[src/rtl/stripe_pkg.sv]
// Shared definitions for the stripe/unstripe lane pair:
// default widths and the lane selector state encoding.
package stripe_pkg;

    localparam int WIDTH_DEF = 32;
    localparam int DEPTH_DEF = 4;

    typedef enum logic {
        EXPECT0 = 1'b0,
        EXPECT1 = 1'b1
    } sel_state_e;

endpackage

[src/rtl/unstripe_lane_fifo.sv]
// Per-lane word FIFO for unstripe: power-of-two depth,
// natural pointer wrap, synchronous active-low reset.
module lane_fifo #(
    parameter int WIDTH = 32,
    parameter int DEPTH = 4
) (
    input  logic                   clk,
    input  logic                   rst_n,
    input  logic                   push,
    input  logic                   pop,
    input  logic [WIDTH-1:0]       wdata,
    output logic [WIDTH-1:0]       rdata,
    output logic [$clog2(DEPTH):0] count,
    output logic                   full,
    output logic                   empty
);

    localparam int AW = $clog2(DEPTH);

    logic [AW-1:0]    wptr_q;
    logic [AW-1:0]    rptr_q;
    logic [AW:0]      cnt_q;
    logic [WIDTH-1:0] mem_q [DEPTH];

    // Storage array; contents need no reset since count gates reads.
    always_ff @(posedge clk) begin
        if (push) begin
            mem_q[wptr_q] <= wdata;
        end
    end

    // Pointer and occupancy bookkeeping.
    always_ff @(posedge clk) begin
        if (!rst_n) begin
            wptr_q <= '0;
            rptr_q <= '0;
            cnt_q  <= '0;
        end else begin
            if (push) begin
                wptr_q <= wptr_q + AW'(1);
            end
            if (pop) begin
                rptr_q <= rptr_q + AW'(1);
            end
            if (push && !pop) begin
                cnt_q <= cnt_q + (AW+1)'(1);
            end else if (pop && !push) begin
                cnt_q <= cnt_q - (AW+1)'(1);
            end
        end
    end

    assign rdata = mem_q[rptr_q];
    assign count = cnt_q;
    assign full  = (cnt_q == (AW+1)'(DEPTH));
    assign empty = (cnt_q == '0);

endmodule

[src/rtl/unstripe.sv]
// Two-lane to one-stream merger with strict lane0/lane1 alternation.
// Error detection is compiled in only when UNSTRIPE_ERR_EN is defined.
module unstripe
    import stripe_pkg::*;
#(
    parameter int WIDTH = WIDTH_DEF,
    parameter int DEPTH = DEPTH_DEF
) (
    input  logic             clk_2f,
    input  logic             reset,
    input  logic [WIDTH-1:0] lane0,
    input  logic             valid0,
    input  logic [WIDTH-1:0] lane1,
    input  logic             valid1,
    output logic [WIDTH-1:0] dataOut,
    output logic             validOut,
    output logic             full0,
    output logic             full1,
    output logic             err_overflow,
    output logic             err_skew
);

    localparam int CW = $clog2(DEPTH) + 1;

    sel_state_e       state_q;
    logic [WIDTH-1:0] data_q;
    logic             valid_q;

    logic [WIDTH-1:0] rdata0, rdata1;
    logic [CW-1:0]    cnt0, cnt1;
    logic             f0, f1, e0, e1;
    logic             pop0, pop1, push0, push1;

    assign pop0  = (state_q == EXPECT0) && !e0;
    assign pop1  = (state_q == EXPECT1) && !e1;
    assign push0 = valid0 && ((cnt0 != CW'(DEPTH)) || pop0);
    assign push1 = valid1 && ((cnt1 != CW'(DEPTH)) || pop1);

    lane_fifo #(.WIDTH(WIDTH), .DEPTH(DEPTH)) u_fifo0 (
        .clk   (clk_2f),
        .rst_n (reset),
        .push  (push0),
        .pop   (pop0),
        .wdata (lane0),
        .rdata (rdata0),
        .count (cnt0),
        .full  (f0),
        .empty (e0)
    );

    lane_fifo #(.WIDTH(WIDTH), .DEPTH(DEPTH)) u_fifo1 (
        .clk   (clk_2f),
        .rst_n (reset),
        .push  (push1),
        .pop   (pop1),
        .wdata (lane1),
        .rdata (rdata1),
        .count (cnt1),
        .full  (f1),
        .empty (e1)
    );

    // Selector FSM: pop the expected lane's head, never skip a lane.
    always_ff @(posedge clk_2f) begin
        if (!reset) begin
            state_q <= EXPECT0;
            data_q  <= '0;
            valid_q <= 1'b0;
        end else begin
            unique case (state_q)
                EXPECT0: begin
                    if (!e0) begin
                        data_q  <= rdata0;
                        valid_q <= 1'b1;
                        state_q <= EXPECT1;
                    end else begin
                        valid_q <= 1'b0;
                    end
                end
                EXPECT1: begin
                    if (!e1) begin
                        data_q  <= rdata1;
                        valid_q <= 1'b1;
                        state_q <= EXPECT0;
                    end else begin
                        valid_q <= 1'b0;
                    end
                end
                default: begin
                    state_q <= EXPECT0;
                    valid_q <= 1'b0;
                end
            endcase
        end
    end

    assign dataOut  = data_q;
    assign validOut = valid_q;
    assign full0    = f0;
    assign full1    = f1;

`ifdef UNSTRIPE_ERR_EN
    logic ovf_q, skew_q;
    logic ovf_d, skew_d;

    assign ovf_d  = (valid0 && !push0) || (valid1 && !push1);
    assign skew_d = ((state_q == EXPECT0) && e0 && f1)
                 || ((state_q == EXPECT1) && e1 && f0);

    // Sticky error flags; cleared only by reset.
    always_ff @(posedge clk_2f) begin
        if (!reset) begin
            ovf_q  <= 1'b0;
            skew_q <= 1'b0;
        end else begin
            if (ovf_d) begin
                ovf_q <= 1'b1;
            end
            if (skew_d) begin
                skew_q <= 1'b1;
            end
        end
    end

    assign err_overflow = ovf_q;
    assign err_skew     = skew_q;
`else
    assign err_overflow = 1'b0;
    assign err_skew     = 1'b0;
`endif

endmodule

[config.mk]
export PLATFORM = ihp-sg13g2
export DESIGN_NAME = unstripe
export DESIGN_NICKNAME = d
export VERILOG_FILES = /design/src/rtl/stripe_pkg.sv /design/src/rtl/unstripe_lane_fifo.sv /design/src/rtl/unstripe.sv
export SDC_FILE = /design/constraint.sdc
export NUM_CORES = 1
export LEC_CHECK = 0
export BUFFER_PORTS_ARGS = -buffer_cell sg13g2_buf_2
export CORE_MARGIN = 24
export CORE_UTILIZATION = 40
export DETAILED_ROUTE_END_ITERATION = 10
export PLACE_DENSITY = 0.66
export SYNTH_ARGS = -nofsm -noshare
export SYNTH_HDL_FRONTEND = slang
export SYNTH_HIERARCHICAL = 1
export SYNTH_SLANG_ARGS = --single-unit
[constraint.sdc]
create_clock -name clk_2f -period 1.9 [get_ports clk_2f]
set_input_delay 0.38 -clock clk_2f [delete_from_list [all_inputs] [get_ports clk_2f]]
set_output_delay 0.38 -clock clk_2f [all_outputs]
set_load 0.02 [all_outputs]
[ihp-sg13g2_excerpts/config.mk]
# Some lines of ihp-sg13g2/config.mk
# A value set with ?= is a default, which the design's own settings replace.
export DONT_USE_CELLS += \
sg13g2_lgcp_1 \
sg13g2_sighold \
sg13g2_slgcp_1 \
sg13g2_dfrbp_2
export CORE_MARGIN ?= 17.5
export PLACE_DENSITY ?= 0.65
export MIN_ROUTING_LAYER    ?= Metal2
export MAX_ROUTING_LAYER    ?= Metal5
[ihp-sg13g2_excerpts/tech.lef]
# Some lines of ihp-sg13g2/lef/sg13g2_tech.lef
LAYER Metal2
  TYPE ROUTING ;
  DIRECTION VERTICAL ;
  PITCH 0.48 ;
  WIDTH 0.20 ;
END Metal2
LAYER Metal3
  TYPE ROUTING ;
  DIRECTION HORIZONTAL ;
  PITCH 0.42 ;
  WIDTH 0.20 ;
END Metal3
LAYER Metal4
  TYPE ROUTING ;
  DIRECTION VERTICAL ;
  PITCH 0.48 ;
  WIDTH 0.20 ;
END Metal4
LAYER Metal5
  TYPE ROUTING ;
  DIRECTION HORIZONTAL ;
  PITCH 0.42 ;
  WIDTH 0.20 ;
END Metal5
# Some lines of ihp-sg13g2/lef/sg13g2_stdcell.lef
SITE CoreSite
  CLASS CORE ;
  SIZE 0.48 BY 3.78 ;
END CoreSite
[ihp-sg13g2_excerpts/setRC.tcl]
# Some lines of ihp-sg13g2/setRC.tcl
# kohm/um and pF/um, for estimates until the routed wires are extracted.
set_layer_rc -layer Metal2 -resistance 2.53519E-03 -capacitance 1.69121E-04
set_layer_rc -layer Metal3 -resistance 1.54329E-03 -capacitance 1.82832E-04
set_layer_rc -layer Metal4 -resistance 6.31424E-04 -capacitance 1.66454E-04
set_layer_rc -layer Metal5 -resistance 6.84051E-04 -capacitance 8.57431E-05
set_wire_rc -signal -resistance 2.07259E-03 -capacitance 1.73072E-04
set_wire_rc -clock -resistance 2.48603E-03 -capacitance 1.44812E-04
[ihp-sg13g2_excerpts/cells.lib]
/* Parts of the Liberty data used for synthesis and timing (excerpt, values as in the source). It
   holds, for a selection of cell families, the type with the most total area after synthesis (run
   1). Some cells of the worst setup path after synthesis (run 1) are included. Some of that path's
   arcs have their delay table, with only the index points near the path's slews and loads. Where
   several tables fit an arc's edges, the slowest sets its delay; tables that set no delay on this
   path are left out. Further tables are examples, with their first few index points only. Other
   cells, attributes and tables are omitted. */
/* ihp-sg13g2/lib/sg13g2_stdcell_typ_1p20V_25C.lib */
library (sg13g2_stdcell_typ_1p20V_25C) {
  delay_model : table_lookup;
  capacitive_load_unit (1,pf);
  leakage_power_unit : "1pW";
  time_unit : "1ns";
  voltage_unit : "1V";
  nom_temperature : 25;
  nom_voltage : 1.2;
  operating_conditions (sg13g2_stdcell_typ_1p20V_25C) {
    process : 1;
    temperature : 25;
    voltage : 1.2;
  }
  power_lut_template (POWER_7x7ds1) {
    variable_1 : input_transition_time;
    variable_2 : total_output_net_capacitance;
  }
  lu_table_template (TIMING_DELAY_7x7ds1) {
    variable_1 : input_net_transition;
    variable_2 : total_output_net_capacitance;
  }
  power_lut_template (passive_POWER_7x1ds1) {
    variable_1 : input_transition_time;
  }
  cell (sg13g2_a21oi_1) {
    area : 9.072;
    pin (Y) {
      direction : "output";
      function : "!((A1*A2)+B1)";
      timing () {
        related_pin : "A2";
        timing_sense : negative_unate;
        timing_type : combinational;
        cell_rise (TIMING_DELAY_7x7ds1) {
          index_1 ("0.0186, 0.0966, 0.174");
          index_2 ("0.001, 0.0234, 0.039");
          values ( \
            "0.0549455, 0.186451, 0.276798", \
            "0.0831245, 0.219637, 0.310125", \
            "0.100136, 0.247476, 0.338835" \
          );
        }
      }
    }
    pin (A1) {
      direction : "input";
      capacitance : 0.00301392;
    }
    pin (A2) {
      direction : "input";
      capacitance : 0.00304949;
    }
    pin (B1) {
      direction : "input";
      capacitance : 0.00287829;
    }
  }
  cell (sg13g2_buf_8) {
    area : 23.5872;
    cell_leakage_power : 692.69;
    pin (X) {
      direction : "output";
      function : "A";
      timing () {
        related_pin : "A";
        timing_sense : positive_unate;
        timing_type : combinational;
        cell_fall (TIMING_DELAY_7x7ds1) {
          index_1 ("0.0186, 0.0966");
          index_2 ("0.001, 0.1872");
          values ( \
            "0.0630408, 0.128584", \
            "0.100198, 0.166951" \
          );
        }
      }
    }
    pin (A) {
      direction : "input";
      capacitance : 0.00856578;
    }
  }
  cell (sg13g2_dfrbpq_1) {
    area : 48.9888;
    cell_leakage_power : 510.516;
    pin (Q) {
      direction : "output";
      function : "IQ";
      timing () {
        related_pin : "CLK";
        timing_sense : non_unate;
        timing_type : rising_edge;
        cell_fall (TIMING_DELAY_7x7ds1) {
          index_1 ("0.0186, 0.0966");
          index_2 ("0.001, 0.0234, 0.039");
          values ( \
            "0.154285, 0.209118, 0.243731", \
            "0.191894, 0.246853, 0.281603" \
          );
        }
      }
    }
    pin (CLK) {
      direction : "input";
      capacitance : 0.00276968;
      internal_power () {
        rise_power (passive_POWER_7x1ds1) {
          index_1 ("0.0186, 0.0966, 0.174");
          values ( \
            "0.0110468, 0.0106605, 0.0106869" \
          );
        }
      }
    }
    pin (D) {
      direction : "input";
      capacitance : 0.00141962;
    }
    pin (RESET_B) {
      direction : "input";
      capacitance : 0.00508666;
    }
    ff (IQ,IQN) {
      clear : "RESET_B'";
      clocked_on : "CLK";
      next_state : "D";
    }
  }
  cell (sg13g2_inv_8) {
    area : 18.144;
    pin (Y) {
      direction : "output";
      function : "!(A)";
      timing () {
        related_pin : "A";
        timing_sense : negative_unate;
        timing_type : combinational;
        cell_fall (TIMING_DELAY_7x7ds1) {
          index_1 ("0.0186, 0.0966, 0.174");
          index_2 ("0.001, 0.1872");
          values ( \
            "0.0159371, 0.0723144", \
            "0.0310848, 0.117886", \
            "0.0387197, 0.151832" \
          );
        }
      }
    }
    pin (A) {
      direction : "input";
      capacitance : 0.0224507;
    }
  }
  cell (sg13g2_mux2_1) {
    area : 18.144;
    cell_leakage_power : 246.339;
    pin (X) {
      direction : "output";
      function : "(!S*A0)+(S*A1)";
      timing () {
        related_pin : "S";
        timing_sense : negative_unate;
        timing_type : combinational;
        when : "(A0 * !A1)";
        cell_fall (TIMING_DELAY_7x7ds1) {
          index_1 ("0.0186, 0.0966, 0.174");
          index_2 ("0.001, 0.0234");
          values ( \
            "0.138607, 0.204684", \
            "0.171992, 0.237997", \
            "0.193266, 0.259153" \
          );
        }
      }
      internal_power () {
        related_pin : "S";
        rise_power (POWER_7x7ds1) {
          index_1 ("0.0186, 0.0966, 0.174");
          index_2 ("0.001, 0.0234, 0.039");
          values ( \
            "0.00907677, 0.00945737, 0.00948487", \
            "0.00898543, 0.00934673, 0.00940513", \
            "0.00895423, 0.00924473, 0.00930633" \
          );
        }
      }
    }
    pin (A0) {
      direction : "input";
      capacitance : 0.00278055;
    }
    pin (A1) {
      direction : "input";
      capacitance : 0.00288461;
    }
    pin (S) {
      direction : "input";
      capacitance : 0.00505031;
    }
  }
  cell (sg13g2_nor2_1) {
    area : 7.2576;
    pin (Y) {
      direction : "output";
      function : "!(A+B)";
      timing () {
        related_pin : "A";
        timing_sense : negative_unate;
        timing_type : combinational;
        cell_rise (TIMING_DELAY_7x7ds1) {
          index_1 ("0.0186, 0.0966");
          index_2 ("0.001, 0.0234");
          values ( \
            "0.0419479, 0.172917", \
            "0.0656106, 0.20404" \
          );
        }
      }
    }
    pin (A) {
      direction : "input";
      capacitance : 0.00304068;
    }
    pin (B) {
      direction : "input";
      capacitance : 0.00291906;
    }
  }
  cell (sg13g2_nor3_1) {
    area : 9.072;
    pin (Y) {
      direction : "output";
      function : "!(A+B+C)";
      timing () {
        related_pin : "C";
        timing_sense : negative_unate;
        timing_type : combinational;
        cell_fall (TIMING_DELAY_7x7ds1) {
          index_1 ("0.0186, 0.0966");
          index_2 ("0.001, 0.0234");
          values ( \
            "0.0238641, 0.073307", \
            "0.0474234, 0.119443" \
          );
        }
      }
    }
    pin (A) {
      direction : "input";
      capacitance : 0.00301098;
    }
    pin (B) {
      direction : "input";
      capacitance : 0.00302226;
    }
    pin (C) {
      direction : "input";
      capacitance : 0.00289876;
    }
  }
}
**The excerpt's cells in the synthesized netlist (run 1)**

Instances and area:

| cell type | number | area (µm²) |
|---|---|---|
| dfrbpq_1 | 308 | 15088.6 |
| mux2_1 | 291 | 5279.9 |
| buf_8 | 18 | 424.6 |
| nor2_1 | 38 | 275.8 |
| nor3_1 | 20 | 181.4 |
| inv_8 | 2 | 36.3 |
| a21oi_1 | 2 | 18.1 |
| types not in the excerpt (19) | 230 | 4283.7 |
| total | 909 | 25588.4 |

**Worst setup path after synthesis (run 1), arc by arc**

No wires, ideal clock.

- Path kind: flip-flop to flip-flop
- Launch clock arrival: 0.0000 ns

Arc by arc:

| cell type | timing arc | edge in and out | input transition (ns) | load (pF) | cell delay (ns) |
|---|---|---|---|---|---|
| dfrbpq_1 | CLK->Q | rise->fall | 0.0000 | 0.0084 | 0.1635 |
| buf_8 | A->X | fall->fall | 0.0358 | 0.0350 | 0.0832 |
| buf_2 | A->X | fall->fall | 0.0291 | 0.0460 | 0.1265 |
| nor2_1 | A->Y | fall->rise | 0.0808 | 0.0053 | 0.0869 |
| nor3_1 | C->Y | rise->fall | 0.0676 | 0.0030 | 0.0444 |
| a21oi_1 | A2->Y | fall->rise | 0.0388 | 0.0173 | 0.1591 |
| buf_16 | A->X | rise->rise | 0.1689 | 0.0520 | 0.1269 |
| inv_8 | A->Y | rise->fall | 0.0337 | 0.0058 | 0.0205 |
| nor3_2 | B->Y | fall->rise | 0.0114 | 0.0363 | 0.2199 |
| buf_8 | A->X | rise->rise | 0.2597 | 0.0510 | 0.1590 |
| mux2_1 | S->X | rise->fall | 0.0483 | 0.0014 | 0.1526 |

- Data arrival time: 1.3424 ns
- Data required time: 1.7784 ns
- Setup slack: 0.4360 ns

==> metrics.md, run 1 <==
| Metric | Value |
|---|---|
| Core outline area | 0.0630 mm2 |
| Max FO, Critical Path | 8 |
| Antenna Cells | 0 |
| Synth-to-layout area growth | 19.7% |
| Setup Skew | 0.0123 ns |
| Hold buffers post-CTS | 0 |
| Htree depth | 3 |
| Worst VDD drop | 10,000 uV |
| IO Count | 105 |
| IO buf count | 102 |
| Maximum clock frequency | 568 MHz |
| Via count | 7,761 |
| CP Capture Type | flop |
| Tcrit/Tclk final | 92.6% |
| Fin Hold WS | 0.253 ns |
| Crit path arrival time | 1.95 ns |
| Drt total wl | 43,600 um |
| GR Overflow Total | 0 |
| Synthesis-stage register bit count | 308 |
| Clock Path Buffers | 3 |
| Relative slew slack | 78.7% |
| Initial Util | 40.6% |
| Detailed-router iteration count before antenna repair | 4 |
| Period minus WS final | 1.76 ns |
| Core Util, Final | 48.6% |
| Initial DRC Count | 237 |
| Pins over their fanout limit | 0 |
| Mapped Area | 0.0256 mm2 |
| Total of max-cap violations | 0 |
| Placer Congestion | 0.490 |
| Netlist cell types | 26 |
| Post-CTS sizing | 0 |
| Die area | 0.0906 mm2 |
| Power Dens Cells | 816 mW/mm2 |
| Seq/Total Area, Yosys | 59.0% |
| P_leak | 2230 nW |
| Largest net degree at the start of global routing | 9 |
| Slew @ Worst Pin | 0.534 ns |
| Post-DRT Antenna Nets | 0 |
| CP Launch Type | flop |
| Tap Cells | 0 |
| Dominant cell type by area after synthesis | dfrbpq_1 |
| Final Max Slew Viols | 0 |
| Final worst slack | 0.140 ns |
| WS Path Type | reg2reg |
| Clock sink count | 308 |
| CTS tree | done |
| CP required | 2.09 ns |
| Number of fill cells | 3,422 |
| Synth top area cells | dfrbpq_1 59%, mux2_1 21%, mux4_1 9.5%, buf_8 1.7%, nor2b_1 1.5% |
| Post-Syn Instances | 909 |
| Die X | 301 um |
| Worst skew pair latency | 0.31 ns |
| Synthesized area per cell | 28.2 um2 |
| CTS clk-pin slew, worst paths | 0.03 ns |
| Row count | 66 |
| DP HPWL | 33,400 um |
| Syn. warnings | 5 |
| Initial antenna violation count | 0 |
| Final hold violation count | 0 |
| Die H | 301 um |
| DR vias/cell | 5.58 |
| Top cell type's share of synthesized area | 59.0% |
| Status | complete, no violations |
| Vias in the first global route | 8,869 |
| DR WL/cell | 31.4 um |
| Post-CTS setup buffer count | 0 |
| Pre-CTS WS | 0.121 ns |
| Remaining DRCs | 0 |
| Total Nets Final | 1,458 |
| RSZ-0062 raised after global routing | no |
| Class of the worst hold path | in2reg |
| Number of CTS-inserted buffers | 48 |
| TNS Setup | 0 ns |
| Global-route wire length before repair | 65,800 um |
| Share of layout cells above drive strength 1 | 15.5% |
| Final setup violation count | 0 |
| Total power | 0.0250 W |
| Clock root cell | buf_8 |
| Total track usage | 6.35% |
==> area by class of cell <==
class / count / area [um2] / area share, %
repair buffers: 193 / 1780 / 5.80
clock inverters: 1 / 10.9 / 0.0355
tie cells: 310 / 2250 / 7.34
multi-input cells: 524 / 9440 / 30.8
inverters: 5 / 52.6 / 0.172
clock buffers: 49 / 2030 / 6.61
flip-flops and latches: 308 / 15100 / 49.2
==> path summary, 6_finish.rpt <==
kind	from	to	slack, ns	cells past startpoint
worst min register to register	dataOut[13]	dataOut[13]	0.30	2
worst max register to register	state_q	u_fifo1/mem_q[1][26]	0.14	8
worst min-delay path	reset	u_fifo0/wptr_q[1]	0.25	2
worst max-delay path	state_q	u_fifo1/mem_q[1][26]	0.14	8
==> state kept, by name, indices dropped and copies added (netlist names), named ones only <==
name            cells
u_fifo0/mem_q     128
u_fifo1/mem_q     128
dataOut            32
u_fifo0/count       3
u_fifo1/count       3
u_fifo0/rptr_q      2
u_fifo0/wptr_q      2
u_fifo1/rptr_q      2
u_fifo1/wptr_q      2
state_q             1
validOut            1
==> kinds of logic after synthesis <==
group                     count (synthesis)  share of synthesized area, %
AOI/OAI and AO/OA                         4                         0.156
xor gates and xnor gates                 12                         0.681
buffers and inverters                    73                          4.04
DFF                                     308                          59.0
muxes                                   359                          30.5
other                                     4                         0.113
and+or+nand+nor                         149                          5.57
==> stage by stage <==
| step | cell area [um2] | std cells |
|---|---|---|
| floorplan | 27800 | 1215 |
| global placement | 28600 | 1340 |
| detailed placement | 28600 | 1340 |
| CTS | 30600 | 1390 |
| global route | 30600 | 1390 |
| finish | 30600 | 1390 |
==> worst max-delay path, cell delays in order (launching register included) <==
cell and delay, ns:
dfrbpq_1 0.26, nor2b_1 0.16, nor3_1 0.05, a21oi_1 0.31, nand2_1 0.18, nor2_2 0.18, buf_8 0.14, buf_2 0.16
mux2_1 0.19
==> synth_stat cells <==
| master | count |
|---|---|
| inv_1 | 3 |
| inv_8 | 2 |
| nor3_2 | 19 |
| dfrbpq_1 | 308 |
| buf_1 | 19 |
| nor3_1 | 20 |
| mux2_1 | 291 |
| tiehi | 3 |
| nor2b_1 | 42 |
| buf_4 | 12 |
| buf_16 | 2 |
| mux2_2 | 4 |
| a21oi_1 | 2 |
| and2_1 | 20 |
| nor2_1 | 38 |
| xor2_1 | 4 |
| nor2_2 | 2 |
| xnor2_1 | 8 |
| nand3_1 | 2 |
| nand3b_1 | 2 |
| tielo | 1 |
| nand2_1 | 4 |
| buf_2 | 17 |
| mux4_1 | 64 |
| a22oi_1 | 2 |
| buf_8 | 18 |
==> layer usage <==
metal   share of wire [%]  vias up  routed length (um)  GRT usage [%]
Metal5                  0        -                   0              0
Metal4               0.58        0                 252         0.0806
Metal3                 45       36               19500           10.4
Metal2                 55     3484               23900           15.4
Metal1                  -     4241                   -              -
==> power by group <==
| part | total (W) | internal (W) | switching, W |
|---|---|---|---|
| Sequential | 0.0136 | 0.0126 | 0.000998 |
| Combinational | 0.00610 | 0.00373 | 0.00237 |
| Clock | 0.00528 | 0.00340 | 0.00187 |
| Total | 0.0250 | 0.0198 | 0.00524 |
==> layout by cell type (no fill, tap or decap) <==
| cell | synthesis | final |
|---|---|---|
| xor2_1 | 4 | 4 |
| inv_8 | 2 | 2 |
| nand2_1 | 4 | 4 |
| mux2_1 | 291 | 291 |
| a22oi_1 | 2 | 2 |
| buf_16 | 2 | 40 |
| nor3_1 | 20 | 20 |
| nor2_2 | 2 | 2 |
| a21oi_1 | 2 | 2 |
| inv_1 | 3 | 3 |
| tielo | 1 | 2 |
| tiehi | 3 | 308 |
| buf_2 | 17 | 128 |
| buf_8 | 18 | 16 |
| nor3_2 | 19 | 19 |
| and2_1 | 20 | 20 |
| nor2b_1 | 42 | 42 |
| nand3b_1 | 2 | 2 |
| mux2_2 | 4 | 4 |
| inv_4 | 0 | 1 |
| mux4_1 | 64 | 64 |
| buf_1 | 19 | 54 |
| buf_4 | 12 | 4 |
| xnor2_1 | 8 | 8 |
| nand3_1 | 2 | 2 |
| dfrbpq_1 | 308 | 308 |
| nor2_1 | 38 | 38 |
Note: power is estimated with default switching activity, not from simulation.
==> inputs of run 2 (changes only) <==
--- a/config.mk
+++ b/config.mk
@@ -6,10 +6,12 @@
 export NUM_CORES = 1
 export LEC_CHECK = 0
 export BUFFER_PORTS_ARGS = -buffer_cell sg13g2_buf_2
+export CELL_PAD_IN_SITES_DETAIL_PLACEMENT = 1
+export CELL_PAD_IN_SITES_GLOBAL_PLACEMENT = 1
 export CORE_MARGIN = 24
 export CORE_UTILIZATION = 40
 export DETAILED_ROUTE_END_ITERATION = 10
-export PLACE_DENSITY = 0.66
+export PLACE_DENSITY = 0.73
 export SYNTH_ARGS = -nofsm -noshare
 export SYNTH_HDL_FRONTEND = slang
 export SYNTH_HIERARCHICAL = 1
==> metrics.md, run 2 (synthesis gave the netlist of run 1 again) <==
| Metric | Value |
|---|---|
| Status | complete, no violations (unchanged) |
| DR vias/cell | 5.60 (was 5.58) |
| Final setup violation count | 0 (unchanged) |
| IO buf count | 102 (unchanged) |
| R2r startpoint | u_fifo1/count[0] (was state_q) |
| CP Launch Type | flop (unchanged) |
| Reg2reg setup slack | 0.20 ns (was 0.14 ns) |
| Hold EP | u_fifo0/wptr_q[0] (was u_fifo0/wptr_q[1]) |
| IO Count | 105 (unchanged) |
| Global-route wire length before repair | 70,100 um (was 65,800 um) |
| Initial Util | 40.6% (unchanged) |
| Setup Skew | 0.00747 ns (was 0.0123 ns) |
| Initial DRC Count | 233 (was 237) |
| Final worst slack | 0.203 ns (was 0.140 ns) |
| Placed instance area | 0.0286 mm2 (about the same) |
| Relative slew slack | 80.8% (was 78.7%) |
| Maximum clock frequency | 589 MHz (was 568 MHz) |
| Total track usage | 6.75% (was 6.35%) |
| Placer Congestion | 0.487 (was 0.490) |
| Die area | 0.0906 mm2 (unchanged) |
| Design area | 0.0307 mm2 (was 0.0306 mm2) |
| DP HPWL | 36,000 um (was 33,400 um) |
| Period minus WS final | 1.70 ns (was 1.76 ns) |
| Antenna Cells | 0 (unchanged) |
| RSZ-0062 raised after global routing | no (unchanged) |
| Htree depth | 3 (unchanged) |
| Max FO, Critical Path | 7 (was 8) |
| Clock sink count | 308 (unchanged) |
| CTS tree | done (unchanged) |
| Post-DRT Antenna Nets | 0 (unchanged) |
| CTS clk-pin slew, worst paths | 0.03 ns (about the same) |
| Detailed-router iteration count before antenna repair | 4 (unchanged) |
| Worst skew pair latency | 0.31 ns (about the same) |
| Largest net degree at the start of global routing | 9 (unchanged) |
| Worst hold stages | 2 (unchanged) |
| Clock root cell | buf_8 (unchanged) |
| Reg2reg path depth | 10 (was 8) |
| WS Path Type | reg2reg (unchanged) |
| Most frequent cells in the layout | 308 x dfrbpq_1, 308 x tiehi, 291 x mux2_1 (unchanged) |
| Fin Hold WS | 0.255 ns (was 0.253 ns) |
| CP required | 2.09 ns (about the same) |
| P_leak | 2130 nW (was 2230 nW) |
| Total of max-cap violations | 0 (unchanged) |
| Die X | 301 um (unchanged) |
| Slew @ Worst Pin | 0.482 ns (was 0.534 ns) |
| Final Max Slew Viols | 0 (unchanged) |
| CP Capture Type | flop (unchanged) |
| Share of layout cells above drive strength 1 | 15.2% (was 15.5%) |
| Pins over their fanout limit | 0 (unchanged) |
| Tap Cells | 0 (unchanged) |
| Row count | 66 (unchanged) |
| Via count | 7,857 (was 7,761) |
| Power Dens Cells | 816 mW/mm2 (about the same) |
| Crit path arrival time | 1.89 ns (was 1.95 ns) |
| Total Nets Final | 1,471 (was 1,458) |
| Final hold violation count | 0 (unchanged) |
| Vias in the first global route | 9,089 (was 8,869) |
| Die H | 301 um (unchanged) |
| R2r endpoint | u_fifo1/mem_q[0][23] (was u_fifo1/mem_q[1][26]) |
| Initial antenna violation count | 0 (unchanged) |
| Number of fill cells | 3,755 (was 3,422) |
| Clock Path Buffers | 3 (unchanged) |
| Synth-to-layout area growth | 20.0% (was 19.7%) |
| DR WL/cell | 33.0 um (was 31.4 um) |
| Number of CTS-inserted buffers | 48 (unchanged) |
| Remaining DRCs | 0 (unchanged) |
| Drt total wl | 46,300 um (was 43,600 um) |
| GR Overflow Total | 0 (unchanged) |
| Class of the worst hold path | in2reg (unchanged) |
| Hold path startpoint | reset (unchanged) |
| Tcrit/Tclk final | 89.3% (was 92.6%) |
| Worst VDD drop | 13,800 uV (was 10,000 uV) |
| Core outline area | 0.0630 mm2 (unchanged) |
| Pre-CTS WS | -0.0510 ns (was 0.121 ns) |
-- run 2: cell types whose count changed in the layout (fill, tap and decap cells not counted), sizes merged --
cell / previous run / this run
buf: 242 / 255
-- run 2: layer usage --
metal | up-vias | routed length (um) | GRT usage, %
Metal1 | 4277 | - | -
Metal2 | 3562 | 25400 | 16.6
Metal3 | 18 | 20800 | 10.9
Metal4 | 0 | 55 | 0
Metal5 | - | 0 | 0
-- run 2: how the worst max path moves through the flow --
stage                          start                    to  slack [ns]
floorplan                    state_q   u_fifo0/mem_q[0][0]        0.44
global placement              valid1  u_fifo1/mem_q[2][20]       -0.02
detailed placement            valid1  u_fifo1/mem_q[2][11]       -0.05
CTS                 u_fifo0/count[1]  u_fifo0/mem_q[2][23]        0.13
global route        u_fifo1/count[1]   u_fifo1/mem_q[3][1]        0.06
finish              u_fifo1/count[0]  u_fifo1/mem_q[0][23]        0.20
-- run 2: critical path, cell delays in order, from the launching register on --
cell and delay, ns:
dfrbpq_1 0.24, nor3_1 0.08, nor2b_1 0.09, nor3_1 0.06, a21oi_1 0.18, buf_1 0.18, inv_8 0.04, nor3_2 0.12
buf_2 0.21, buf_1 0.20, mux2_1 0.20
-- run 2: where the power goes --
part,internal (W),switching (W)
Clock,0.00340,0.00187
Sequential,0.0126,0.00103
Combinational,0.00371,0.00244
Total,0.0197,0.00533
-- run 2: through the flow --
| step | TNS [ns] | std cells | util [%] | power (W) |
|---|---|---|---|---|
| 3_3_place_gp | -0.197 | 1350 | 45.4 | 0.0197 |
| 2_1_floorplan | 0 | 1215 | - | 0.0185 |
| 4_1_cts | 0 | 1403 | 48.7 | 0.0253 |
| 6_report | 0 | 1403 | 48.8 | 0.0251 |
| 5_1_grt | 0 | 1403 | 48.8 | 0.0262 |
| 3_5_place_dp | -0.536 | 1350 | 45.4 | 0.0199 |
-- run 2: area by class of cell --
cell class	count	area (um2)	area share [%]
Sequential cell	308	15100	49.1
Multi-Input combinational cell	524	9440	30.7
Clock buffer	49	2030	6.60
Inverter	5	52.6	0.171
Clock inverter	1	10.9	0.0354
Timing Repair Buffer	206	1840	6.00
Tie cell	310	2250	7.33
-- run 2: timing repair --
item	4_1_cts	5_1_grt
endpoints found under the setup margin	14	29
gates resized for setup	0	2
gates cloned	0	0
pin swaps	1	0
setup buffers	3	0
hold buffers	0	0
==> inputs of run 3 (changes only) <==
--- a/config.mk
+++ b/config.mk
@@ -8,6 +8,7 @@
 export BUFFER_PORTS_ARGS = -buffer_cell sg13g2_buf_2
 export CELL_PAD_IN_SITES_DETAIL_PLACEMENT = 1
 export CELL_PAD_IN_SITES_GLOBAL_PLACEMENT = 1
+export CORE_ASPECT_RATIO = 0.7
 export CORE_MARGIN = 24
 export CORE_UTILIZATION = 40
 export DETAILED_ROUTE_END_ITERATION = 10
==> metrics.md, run 3 (synthesis gave the netlist of run 1 again) <==
| Metric | Value |
|---|---|
| Status | complete, no violations (unchanged) |
| Setup Skew | 0.00700 ns (was 0.00747 ns) |
| Clock root cell | buf_16 (was buf_8) |
| Initial DRC Count | 307 (was 233) |
| CP Cell Sequence | nor3_1 > nor2b_1 > nor3_1 > a21oi_1 > buf_1 > nand3b_1 > buf_2 > buf_2 > mux2_1 (was nor3_1 > nor2b_1 > nor3_1 > a21oi_1 > buf_1 > inv_8 > nor3_2 > buf_2 > buf_1 > mux2_1) |
| Die X | 350 um (was 301 um) |
| Post-DRT Antenna Nets | 0 (unchanged) |
| Worst hold stages | 2 (unchanged) |
| Fin Hold WS | 0.305 ns (was 0.255 ns) |
| Remaining DRCs | 0 (unchanged) |
| Initial Util | 40.8% (was 40.6%) |
| Max layer used | Metal4 (unchanged) |
| Total Nets Final | 1,463 (was 1,471) |
| Detailed-router iteration count before antenna repair | 6 (was 4) |
| Register Area | 0.0151 mm2 (unchanged) |
| Initial antenna violation count | 0 (unchanged) |
| Multi-input logic area | 0.00944 mm2 (about the same) |
| Via count | 7,860 (was 7,857) |
| Slowest-stage cell, CP | dfrbpq_1 (unchanged) |
| Final hold violation count | 0 (unchanged) |
| Total of max-cap violations | 0 (unchanged) |
| TNS Setup | 0 ns (unchanged) |
| Pre-CTS WS | 0.183 ns (was -0.0510 ns) |
| Total track usage | 6.58% (was 6.75%) |
| IO Count | 105 (unchanged) |
| IO buf count | 102 (unchanged) |
| Power Dens Cells | 828 mW/mm2 (was 816 mW/mm2) |
| Clock sink count | 308 (unchanged) |
| Row count | 55 (was 66) |
| Maximum clock frequency | 586 MHz (was 589 MHz) |
| RSZ-0062 raised after global routing | no (unchanged) |
| Synth-to-layout area growth | 20.6% (was 20.0%) |
| Crit path arrival time | 1.85 ns (was 1.89 ns) |
| CP Launch Type | flop (unchanged) |
| DP HPWL | 35,100 um (was 36,000 um) |
| Tcrit/Tclk final | 89.9% (was 89.3%) |
| Number of fill cells | 3,734 (was 3,755) |
| Worst skew pair latency | 0.27 ns (was 0.31 ns) |
| Relative slew slack | 82.4% (was 80.8%) |
| Largest net degree at the start of global routing | 9 (unchanged) |
| Hold buffers post-CTS | 0 (unchanged) |
| Global-route wire length before repair | 68,900 um (was 70,100 um) |
| Number of CTS-inserted buffers | 48 (unchanged) |
| Die H | 260 um (was 301 um) |
| Worst VDD drop | 6560 uV (was 13,800 uV) |
| CTS clk-pin slew, worst paths | 0.02 ns (was 0.03 ns) |
| Core outline area | 0.0628 mm2 (was 0.0630 mm2) |
| Pins over their fanout limit | 0 (unchanged) |
| Placer Congestion | 0.504 (was 0.487) |
| Final setup violation count | 0 (unchanged) |
| Htree depth | 3 (unchanged) |
| Reg2reg path depth | 9 (was 10) |
| Metal2 wire length | 23,600 um (was 25,400 um) |
| Post-CTS setup buffer count | 0 (was 3) |
| Slew @ Worst Pin | 0.441 ns (was 0.482 ns) |
| Metal3 WL | 22,000 um (was 20,800 um) |
| P_leak | 2110 nW (was 2130 nW) |
| Share of layout cells above drive strength 1 | 15.4% (was 15.2%) |
| Class of the worst hold path | reg2reg (was in2reg) |
| Most frequent cells in the layout | 308 x dfrbpq_1, 308 x tiehi, 291 x mux2_1 (unchanged) |
| Die area | 0.0909 mm2 (was 0.0906 mm2) |
| Final Max Slew Viols | 0 (unchanged) |
| CTS tree | done (unchanged) |
| GR Overflow Total | 0 (unchanged) |
| Antenna Cells | 0 (unchanged) |
| Fin cells | 1,395 (was 1,403) |
| Final worst slack | 0.192 ns (was 0.203 ns) |
| Slowest stage delay, CP | 0.22 ns (was 0.24 ns) |
| CP required | 2.04 ns (was 2.09 ns) |
| Tap Cells | 0 (unchanged) |
| Period minus WS final | 1.71 ns (was 1.70 ns) |
| DR vias/cell | 5.63 (was 5.60) |
| Metal4 WL | 74 um (was 55 um) |
| Vias in the first global route | 9,209 (was 9,089) |
| Drt total wl | 45,700 um (was 46,300 um) |
| DR WL/cell | 32.8 um (was 33.0 um) |
| Design area | 0.0309 mm2 (was 0.0307 mm2) |
| Placed instance area | 0.0286 mm2 (about the same) |
| Placed Cells | 1,345 (was 1,350) |
| Clock Path Buffers | 3 (unchanged) |
| CP Capture Type | flop (unchanged) |
| WS Path Type | reg2reg (unchanged) |
| Max FO, Critical Path | 8 (was 7) |
run 3: routing by layer:
metal / GRT usage, % / vias to the layer above
Metal1: - / 4267
Metal2: 14.9 / 3574
Metal3: 11.7 / 19
Metal4: 0 / 0
Metal5: 0 / -
run 3: critical path, delay by kind of cell (launching register included):
family / cells / cell delay [ns]
AO/OA/AOI/OAI: 1 / 0.12
buffers and inverters: 3 / 0.55
flip-flops: 1 / 0.22
multiplexers: 1 / 0.20
AND/OR/NAND/NOR: 4 / 0.50
run 3: layout make-up:
class,count,area share (%)
multi-input cells,524,30.6
inverters,5,0.171
flip-flops and latches,308,48.9
clock buffers,49,7.20
tie cells,310,7.29
clock inverters,1,0.0353
repair buffers,198,5.82
run 3: final timing paths:
kind | to | slack [ns] | startpoint
max reg2reg | u_fifo1/mem_q[2][12] | 0.19 | u_fifo1/count[1]
min reg2reg | dataOut[15] | 0.30 | dataOut[15]
max | u_fifo1/mem_q[2][12] | 0.19 | u_fifo1/count[1]
min | dataOut[15] | 0.30 | dataOut[15]
run 3: what timing repair did:
item | CTS | global route
gates resized for setup | 0 | 0
setup endpoints to repair | 0 | 1
endpoints found under the hold margin | 0 | 0
run 3: through the flow:
stage          utilization, %  power, W
2_1_floorplan               -    0.0185
3_3_place_gp             45.6    0.0198
3_5_place_dp             45.6    0.0200
4_1_cts                  49.2    0.0258
5_1_grt                  49.2    0.0266
6_report                 49.2    0.0256
run 3: power breakdown:
| part | internal [W] | switching, W | total, W |
|---|---|---|---|
| combinational | 0.00375 | 0.00247 | 0.00621 |
| clock | 0.00376 | 0.00192 | 0.00568 |
| sequential | 0.0126 | 0.00104 | 0.0137 |
